$ cat src/rtl/load_store_unit.sv
// Load/store unit: formats a single aligned byte/half/word access onto a simple
// valid/ready bus and returns aligned, extended load data.
module load_store_unit (
   input  logic        clk,
   input  logic        reset,
   input  logic        start,
   input  logic        is_load,
   input  logic        is_store,
   input  logic [1:0]  size,
   input  logic        load_unsigned,
   input  logic [31:0] address,
   input  logic [31:0] store_data,
   output logic        busy,
   output logic        done,
   output logic        misaligned,
   output logic [31:0] load_result,
   output logic        bus_valid,
   output logic [31:0] bus_address,
   output logic [3:0]  bus_wstrobe,
   output logic [31:0] bus_wdata,
   input  logic        bus_ready,
   input  logic [31:0] bus_rdata
);

   localparam logic [1:0] IDLE     = 2'b00;
   localparam logic [1:0] ACCESS   = 2'b01;
   localparam logic [1:0] COMPLETE = 2'b10;

   localparam logic [1:0] SZ_BYTE = 2'b00;
   localparam logic [1:0] SZ_HALF = 2'b01;
   localparam logic [1:0] SZ_WORD = 2'b10;

   logic [1:0]  state_q, state_d;
   logic [31:0] addr_q, addr_d;
   logic [1:0]  size_q, size_d;
   logic        unsigned_q, unsigned_d;
   logic        load_q, load_d;
   logic        misal_q, misal_d;
   logic [3:0]  wstrobe_q, wstrobe_d;
   logic [31:0] wdata_q, wdata_d;
   logic [31:0] result_q, result_d;
   logic [1:0]  req_size_s;
   logic        req_misal_s;

   function automatic logic misaligned_of(input logic [1:0] sz, input logic [1:0] a);
      case (sz)
         SZ_BYTE: misaligned_of = 1'b0;
         SZ_HALF: misaligned_of = a[0];
         default: misaligned_of = (a != 2'b00);
      endcase
   endfunction

   function automatic logic [3:0] wstrobe_of(input logic [1:0] sz, input logic [1:0] a);
      case (sz)
         SZ_BYTE: wstrobe_of = 4'b0001 << a;
         SZ_HALF: wstrobe_of = 4'b0011 << a;
         default: wstrobe_of = 4'b1111;
      endcase
   endfunction

   function automatic logic [31:0] wdata_of(input logic [1:0] sz, input logic [31:0] d);
      case (sz)
         SZ_BYTE: wdata_of = {4{d[7:0]}};
         SZ_HALF: wdata_of = {2{d[15:0]}};
         default: wdata_of = d;
      endcase
   endfunction

   function automatic logic [31:0] extract_of(input logic [1:0] sz, input logic [1:0] a,
                                              input logic uns, input logic [31:0] rd);
      logic [31:0] sh;
      sh = rd >> {a, 3'b000};
      case (sz)
         SZ_BYTE: extract_of = uns ? {24'h000000, sh[7:0]}  : {{24{sh[7]}}, sh[7:0]};
         SZ_HALF: extract_of = uns ? {16'h0000, sh[15:0]}   : {{16{sh[15]}}, sh[15:0]};
         default: extract_of = rd;
      endcase
   endfunction

   // Reserved size 11 behaves exactly like a word access from capture onward.
   assign req_size_s  = (size == 2'b11) ? SZ_WORD : size;
   assign req_misal_s = (is_load | is_store) & misaligned_of(req_size_s, address[1:0]);

   // Next-state and capture logic.
   always_comb begin
      state_d    = state_q;
      addr_d     = addr_q;
      size_d     = size_q;
      unsigned_d = unsigned_q;
      load_d     = load_q;
      misal_d    = misal_q;
      wstrobe_d  = wstrobe_q;
      wdata_d    = wdata_q;
      result_d   = result_q;
      case (state_q)
         IDLE: begin
            if (start) begin
               addr_d     = address;
               size_d     = req_size_s;
               unsigned_d = load_unsigned;
               load_d     = is_load;
               misal_d    = req_misal_s;
               // A load wins when both request bits are set, so it never writes.
               wstrobe_d  = (is_store & ~is_load) ? wstrobe_of(req_size_s, address[1:0]) : 4'b0000;
               wdata_d    = wdata_of(req_size_s, store_data);
               if ((is_load | is_store) && !req_misal_s) begin
                  state_d = ACCESS;
               end else begin
                  state_d = COMPLETE;
               end
            end else begin
               state_d = IDLE;
            end
         end
         ACCESS: begin
            if (bus_ready) begin
               state_d = COMPLETE;
               if (load_q) begin
                  result_d = extract_of(size_q, addr_q[1:0], unsigned_q, bus_rdata);
               end else begin
                  result_d = result_q;
               end
            end else begin
               state_d = ACCESS;
            end
         end
         COMPLETE: state_d = IDLE;
         default:  state_d = IDLE;
      endcase
   end

   // State and captured request registers.
   always_ff @(posedge clk or posedge reset) begin
      if (reset) begin
         state_q    <= IDLE;
         addr_q     <= 32'h0000_0000;
         size_q     <= 2'b00;
         unsigned_q <= 1'b0;
         load_q     <= 1'b0;
         misal_q    <= 1'b0;
         wstrobe_q  <= 4'b0000;
         wdata_q    <= 32'h0000_0000;
         result_q   <= 32'h0000_0000;
      end else begin
         state_q    <= state_d;
         addr_q     <= addr_d;
         size_q     <= size_d;
         unsigned_q <= unsigned_d;
         load_q     <= load_d;
         misal_q    <= misal_d;
         wstrobe_q  <= wstrobe_d;
         wdata_q    <= wdata_d;
         result_q   <= result_d;
      end
   end

   assign busy        = (state_q != IDLE);
   assign done        = (state_q == COMPLETE);
   assign misaligned  = (state_q == COMPLETE) & misal_q;
   assign bus_valid   = (state_q == ACCESS);
   assign bus_address = {addr_q[31:2], 2'b00};
   assign bus_wstrobe = wstrobe_q;
   assign bus_wdata   = wdata_q;
   assign load_result = result_q;

endmodule

$ cat config.mk
export PLATFORM = asap7
export DESIGN_NAME = load_store_unit
export DESIGN_NICKNAME = d
export VERILOG_FILES = /design/src/rtl/load_store_unit.sv
export SDC_FILE = /design/constraint.sdc
export NUM_CORES = 1
export LEC_CHECK = 0
export BUFFER_PORTS_ARGS = -buffer_cell BUFx3_ASAP7_75t_R
export CAP_MARGIN = 20
export CORE_UTILIZATION = 45
export CORNER = BC
export DETAILED_ROUTE_END_ITERATION = 6
export PLACE_DENSITY = 0.8
export SYNTH_ARGS = -nofsm -noshare
export SYNTH_HDL_FRONTEND = slang
export SYNTH_SLANG_ARGS = --single-unit
$ cat constraint.sdc
# times in ps, capacitances in fF
create_clock -name clk -period 380 [get_ports clk]
set_input_delay 19 -clock clk [delete_from_list [all_inputs] [get_ports clk]]
set_output_delay 19 -clock clk [all_outputs]
set_load 10 [all_outputs]
# ---- Word-level counts from Yosys, hierarchy flattened
# Index checks and enable logic that the tools add are counted.
dict set report totals {
  register_bits 107
  out_inout_bits 104
}
dict set report op_classes {
  bitwise_logic 5
  shifts 3
  mux 12
  n_reduce_logical 9
  n_eq_ne 5
}
# cell n
set op_table {}
lappend op_table {{32-bit one-hot mux with 2 select lines} 2}
lappend op_table {{32-bit two-way mux} 2}
lappend op_table {{32-bit by 5-bit right shift with 16-bit output} 1}
lappend op_table {{2-bit two-way mux} 4}
lappend op_table {{4-bit one-hot mux with 2 select lines} 1}
lappend op_table {{2-bit by 1-bit equality test with 1-bit output (second input constant)} 3}
lappend op_table {{2-bit zero test} 3}
lappend op_table {{2-bit equality test (second input constant)} 2}
lappend op_table {{4-bit two-way mux} 1}
lappend op_table {{2-bit one-hot mux with 2 select lines} 1}
lappend op_table {{2-bit nonzero test} 2}
lappend op_table {{1-bit by 2-bit << shifter with 4-bit output (first input constant)} 1}
lappend op_table {{2-bit by 2-bit << shifter with 4-bit output (first input constant)} 1}
lappend op_table {{1-bit AND} 3}
lappend op_table {{3-bit AND reduction} 1}
lappend op_table {{1-bit one-hot mux with 2 select lines} 1}
lappend op_table {{2-bit AND reduction} 1}
lappend op_table {{1-bit logical AND} 1}
lappend op_table {{1-bit zero test} 1}
lappend op_table {{1-bit inverter} 1}
lappend op_table {{1-bit OR} 1}

# ---- Depth between registers and ports, before layout
# Gate-level depths: netlist (run 1).
dict set report logic_depth {
  ltp_word 10
  ltp_mapped 9
  depth_no_buf 5
}

# ---- Worst setup path after synthesis (run 1)
# Ideal clock, no wire load.
dict set report synth_timing {
  path_type {flip-flop to flip-flop}
  from {register state_q[0]}
  to {register result_q[16] (netlist: load_result[16])}
  setup_slack_ps 180.1
  required_time_ps 365.4
  synth_period_minus_slack_ps 199.9
  arrival_ps 185.3
  n_path_buf 2
  setup_ps 14.6
  stages_incl_launch_ff 8
  cell_sequence {DFFASRHQNx1 INVx1 AND2x2 AND3x1 OA211x2 BUFx6f BUFx12f OR3x1}
}
dict set report synth_between {
  elab_chain_cells 2
}
# element line_no
set synth_lines {}
lappend synth_lines {{start: declaration} 33} ;# logic [1:0] state_q, state_d;
lappend synth_lines {{start signal: assignment} 145} ;# state_q <= state_d;
lappend synth_lines {{2-bit by 1-bit equality test with 1-bit output} n/a}
lappend synth_lines {{named net bus_valid} 17} ;# output logic bus_valid,
lappend synth_lines {{3-bit AND reduction (no line)} n/a}
lappend synth_lines {{end signal: assignment} 153} ;# result_q <= result_d;
lappend synth_lines {{end: declaration} 41} ;# logic [31:0] result_q, result_d;
# The timed path passes the listed nets, and every way through them passes these cells.
# A chain may end at the register's enable or synchronous reset.

# ---- Worst setup path in the final report (run 1)
dict set report layout_timing {
  from {register addr_q[1]}
  to {register result_q[21] (netlist: load_result[21])}
}
dict set report layout_between {
  elab_chain_cells 3
  word_cells_on_any_way 4
  cone_classes {shift (1); mux (3)}
}
# element line_no
set layout_lines {}
lappend layout_lines {{start: declaration} 34} ;# logic [31:0] addr_q, addr_d;
lappend layout_lines {{start signal: assignment} 146} ;# addr_q <= addr_d;
lappend layout_lines {{32-bit by 5-bit right shift with 16-bit output *} 72} ;# sh = rd >> {a, 3'b000};
lappend layout_lines {{32-bit two-way mux, on equally long branches} {75, 74}}
lappend layout_lines {{32-bit one-hot mux with 2 select lines *} 73} ;# case (sz)
# Mark *: on every way between the ends. The rest lies on a longest branch, timed or not.

==> flow_metrics.tcl, run 1 <==
set metrics [dict create \
    period_share_pct 68.8 \
    yosys-top-cells-count "INVx1 (148), DFFASRHQNx1 (107), BUFx2 (71)" \
    busiest_layer "M2" \
    drcViolationCount 0 \
    post_drt_wl_per_cell_microns 1.93 \
    use_m4_pct 4.76 \
    postCtsSetupRepairBufs 0 \
    synth_most_common_cell "INVx1" \
    gp_congestion 0.618 \
    syn2layout_area_growth_pct 34.1 \
    cts_root_buffer "BUFx4" \
    finalSetupTns_ps 0 \
    ant_nets 0 \
    die_y_microns 15.9 \
    synth_seq_cells 107 \
    routed_wl_mm 2.19 \
    fin_hold_ws_ps 2.89 \
    h-tree-depth 3 \
    place.port_buffers 206 \
    drtPass1Iterations 6 \
    skew_ps 3.75 \
    tightest_slew_ps 160 \
    numCtsBuffers 9 \
    fp.dieW_microns 15.9 \
    via_per_inst 6.41 \
    syn_avg_cell_area_sq_um 0.131 \
    slew_viol_final 0 \
    cellPowerDensity_mw_per_mm2 19700 \
    fin_crit_ps 262 \
    netlist_instances 666 \
    coreArea_sq_um 191 \
    critPathLaunchType "flip-flop" \
    synth_cell_types 30 \
    worst_hold_path_type "in -> reg" \
    grt_max_degree 64 \
    hold_viol_final 0 \
    vias 7254 \
    drt_iter0_drc 240 \
    crit_arrival_ps 307 \
    path_class "reg -> reg" \
    synthFlopType "DFFASRHQNx1" \
    clk_pin_slew_worst_paths_ps 23 \
    finalSetupViolations 0 \
    cpPeakStageDelay_ps 104 \
    diodes 0 \
    ir_drop_v 0.00568 \
    rsz0062_at_grt "no" \
    dieArea_sq_um 254 \
    crit_chain "INVx3 > AO21x2 > AO22x1 > OA211x2 > OR3x1" \
    num-fill-cells 997 \
    grt_pass1_wl_mm 3.37 \
    synth_seq_area_share_pct 46.4 \
    async_flop_share_pct 100 \
    num_rows 51 \
    syn_area_sq_um 87.4 \
    grt_usage_pct 10.5 \
    cp_max_fo 26 \
    p_leak_nw 59.3 \
    status "completed" \
    crit_path_end_kind "flip-flop" \
    worstPathBufferInverterCount 1 \
    grtUsagem2_pct 21.9 \
    drv_cap 0 \
    initial_core_util_pct 45.7 \
    cts.path.max_buffers 2 \
    clk_latency_ps 50 \
    synth_top_area_share_pct 46.4 \
    max_freq_mhz 3820 \
    final_nets 1129 \
    ys_warn_count 1 \
    grt_use_m3_pct 20.9 \
    ioPinCount 209 \
    critPathTopFamily "flip-flops" \
    drive_gt1_share_pct 45.8 \
    dp_hpwl_mm 1.56 \
    cts_sinks 107 \
    cts_tree "built" \
    synth.area.top_cells "DFFASRHQNx1 (46%), INVx1 (7.4%), BUFx2 (5.9%)" \
    grt.overflow.total 0 \
    cp.required_ps 425 \
    max_slew_margin_pct 49.9 \
    cp_slowest_cell "DFFASRHQNx1" \
    grt_pass1_vias 6787 \
    synth_top_area_cell "DFFASRHQNx1" \
]
[routing by layer]
layer / routed length, microns / up-vias
M7: 1 / -
M6: 1 / 2
M5: 122 / 4
M4: 342 / 124
M3: 1030 / 614
M2: 689 / 3774
M1: - / 2736
[worst min-delay path, stage by stage]
cell     delay, ps
BUFx3           10
OA211x2         21
OA22x2          17
[final timing paths]
path | endpoint | cells after the start | from | slack, ps
max | load_result[21]$_DFFE_PP0P_ | 5 | addr_q[1]$_DFFE_PP0P_ | 118
max in group asynchronous | bus_wdata[21]$_DFFE_PP0P_ | 4 | reset | 272
min reg2reg | bus_wdata[17]$_DFFE_PP0P_ | 1 | bus_wdata[17]$_DFFE_PP0P_ | 40
min | load_result[8]$_DFFE_PP0P_ | 3 | bus_rdata[8] | 3
max reg2reg | load_result[21]$_DFFE_PP0P_ | 5 | addr_q[1]$_DFFE_PP0P_ | 118
min in group asynchronous | load_result[9]$_DFFE_PP0P_ | 3 | reset | 7
[cells in the final DEF (no fill, tap or decap), types with 15 or more instances in the layout]
cell type    count
INVx1          147
TIEHIx1        107
OR3x1           48
OA21x2          50
AND2x2          29
NAND2x1         39
AND3x1          23
BUFx2          104
BUFx3          211
OA211x2         39
DFFASRHQNx1    107
AO21x1          41
OA22x2          15
[power by group]
part / total, mW / switching [mW] / internal [mW]
combinational: 1.36 / 0.851 / 0.506
sequential: 0.694 / 0.0790 / 0.615
clock: 0.258 / 0.147 / 0.111
[cell type report]
class	count	area (sq um)	area share, %
Clock buffer	12	1.56	1.33
Timing Repair Buffer	316	26.2	22.3
Tap cell	102	2.97	2.54
Tie cell	109	4.77	4.07
Multi-Input combinational cell	332	34.2	29.2
Inverter	149	6.56	5.60
Sequential cell	107	40.6	34.6
Clock inverter	4	0.350	0.299
[metrics by stage]
stage	cells	worst slack (ps)	util [%]	power, mW	instance area (sq um)
6_report	1131	118	61.3	2.31	117
5_1_grt	1131	112	61.3	2.37	117
4_1_cts	1131	123	61.3	2.32	117
3_5_place_dp	1011	127	56.4	2.04	108
3_3_place_gp	1011	131	56.4	2.03	108
2_1_floorplan	773	164	-	1.76	92.1
[flip-flops by register name, summed over array words and instances, names as in the netlist]
register,cells
misal_q,1
bus_wdata,32
addr_q,32
bus_wstrobe,4
size_q,2
unsigned_q,1
load_q,1
load_result,32
state_q,2
[logic make-up after synthesis]
family / count (synthesis) / share of synthesized area [%]
flops: 107 / 46.4
compound gates: 185 / 24.4
buf+inv: 225 / 14.3
other cells: 2 / 0.100
simple gates: 147 / 14.8
[timing repair]
action / in CTS / in global routing
endpoints found under the hold margin: 103 / 0
hold buffers: 104 / 0
resized for setup: 0 / 0
Note: power is estimated with default switching activity, not from simulation.
==> run 2: changes to the inputs <==
Clock period 380 ps to 250 ps, I/O delays scaled along.
==> run 2 against run 1 <==
Effect of this change:
- utilization is 3.6 points higher
- cell count grew 8.5%
- critical path depth up 1
- clock skew grew 0.24 ps
- first-iteration DRC count fell by 7.9%
- design area increased by 5.9%
- via count increased by 7.3%
- power is 52% higher
- register-to-register slack got worse by 94 ps
- largest power group unchanged
==> flow_metrics.tcl, run 2 (synthesis results as in run 1) <==
set metrics [dict create \
    status "completed" \
    max_freq_mhz 4440 \
    holdBufCountCts 187 \
    routed_wl_mm 2.39 \
    cts_tree "built" \
    cp_max_fo 23 \
    initial_core_util_pct 45.7 \
    syn2layout_area_growth_pct 42.0 \
    crit_path_end_kind "flip-flop" \
    cellPowerDensity_mw_per_mm2 28200 \
    cts.path.max_buffers 2 \
    clk_latency_ps 50 \
    gp_congestion 0.618 \
    fin_crit_ps 225 \
    path_class "reg -> reg" \
    ant_nets 0 \
    final_nets 1225 \
    hold_viol_final 0 \
    slew_viol_final 0 \
    final_common_cell "BUFx3" \
    finalSetupViolations 0 \
    grt_pass1_vias 7426 \
    drcViolationCount 0 \
    diodes 0 \
    cts_sinks 107 \
    coreArea_sq_um 191 \
    crit_arrival_ps 263 \
    skew_ps 3.99 \
    critPathLaunchType "flip-flop" \
    grt_max_degree 48 \
    cts_root_buffer "BUFx4" \
    rsz0062_at_grt "no" \
    p_leak_nw 63.6 \
    grt_usage_pct 11.4 \
    h-tree-depth 3 \
    dp_hpwl_mm 1.62 \
    final_cell_mix "BUFx3 (219), BUFx2 (192), INVx1 (147)" \
    m4_length_microns 361 \
    clk_pin_slew_worst_paths_ps 24 \
    design_area_sq_um 124 \
    worst_hold_path_type "in -> async" \
    die_y_microns 15.9 \
    num-fill-cells 940 \
    grt.overflow.total 0 \
    fp.dieW_microns 15.9 \
    grt_pass1_wl_mm 3.67 \
    drtPass1Iterations 4 \
    ctsResizeCount 0 \
    ioPinCount 209 \
    finalSetupTns_ps 0 \
    post_drt_wl_per_cell_microns 1.95 \
    postPlaceCellArea_sq_um 109 \
    drive_gt1_share_pct 50.4 \
    m2_length_microns 720 \
    period_share_pct 90.1 \
    dieArea_sq_um 254 \
    vias 7784 \
    via_per_inst 6.34 \
    numCtsBuffers 9 \
    postCtsSetupRepairBufs 0 \
    tightest_slew_ps 99.4 \
    drt_iter0_drc 221 \
    m3_wirelength_mm 1.20 \
    ir_drop_v 0.0106 \
    r2r_cells 6 \
    drv_cap 0 \
    max_slew_margin_pct 68.9 \
    num_rows 51 \
    cp.required_ps 288 \
    place.port_buffers 206 \
]
[run 2: cell count changes in the layout (fill, tap and decap cells not counted), sizes merged]
| cell | previous run | this run |
|---|---|---|
| INV | 153 | 154 |
| BUF | 328 | 423 |
[run 2: path summary, 6_finish.rpt]
kind                                            from                          end  slack, ps
min                                            reset  load_result[15]$_DFFE_PP0P_          1
max                             state_q[1]$_DFF_PP0_          misal_q$_DFFE_PP0P_         25
min reg2reg                bus_wdata[22]$_DFFE_PP0P_    bus_wdata[22]$_DFFE_PP0P_         40
min in group clk                        bus_rdata[0]   load_result[0]$_DFFE_PP0P_          1
max reg2reg                     state_q[1]$_DFF_PP0_          misal_q$_DFFE_PP0P_         25
max in group asynchronous                      reset  load_result[31]$_DFFE_PP0P_        164
[run 2: worst max-delay path: stages, from the launching register on]
cell	delay, ps
DFFASRHQNx1	56
AND3x2	50
BUFx3	37
OAI21x1	14
BUFx2	17
OAI22x1	9
BUFx2	16
[run 2: stage by stage]
stage	setup WS, ps	hold slack, ps	util (%)	std cells	power, mW
finish	24.7	0.983	64.9	1227	3.50
global route	20.6	0.125	64.9	1227	3.59
CTS	33.6	0.185	64.8	1224	3.50
detailed placement	50.1	28.6	56.9	1021	3.10
global placement	52.2	28.4	56.9	1021	3.09
floorplan	40.3	15.4	-	773	2.68
[run 2: layer usage]
metal,up-vias,GRT usage (%)
M4,112,5.32
M7,-,0
M3,690,24.4
M6,0,0
M1,2928,-
M5,2,3.11
M2,4052,22.8
[run 2: power breakdown]
group          internal [mW]  total (mW)  switching (mW)
Combinational          0.798        2.14            1.34
Sequential             0.934        1.03          0.0922
Clock                  0.111       0.336           0.225
[run 2: cell type report]
type                            instances  area, sq um  area share (%)
Clock inverter                          5        0.452           0.364
Clock buffer                           11         1.06           0.858
Tap cell                              102         2.97            2.40
Inverter                              149         6.56            5.29
Sequential cell                       107         40.6            32.7
Multi-Input combinational cell        332         34.2            27.6
Timing Repair Buffer                  412         33.4            27.0
Tie cell                              109         4.77            3.84
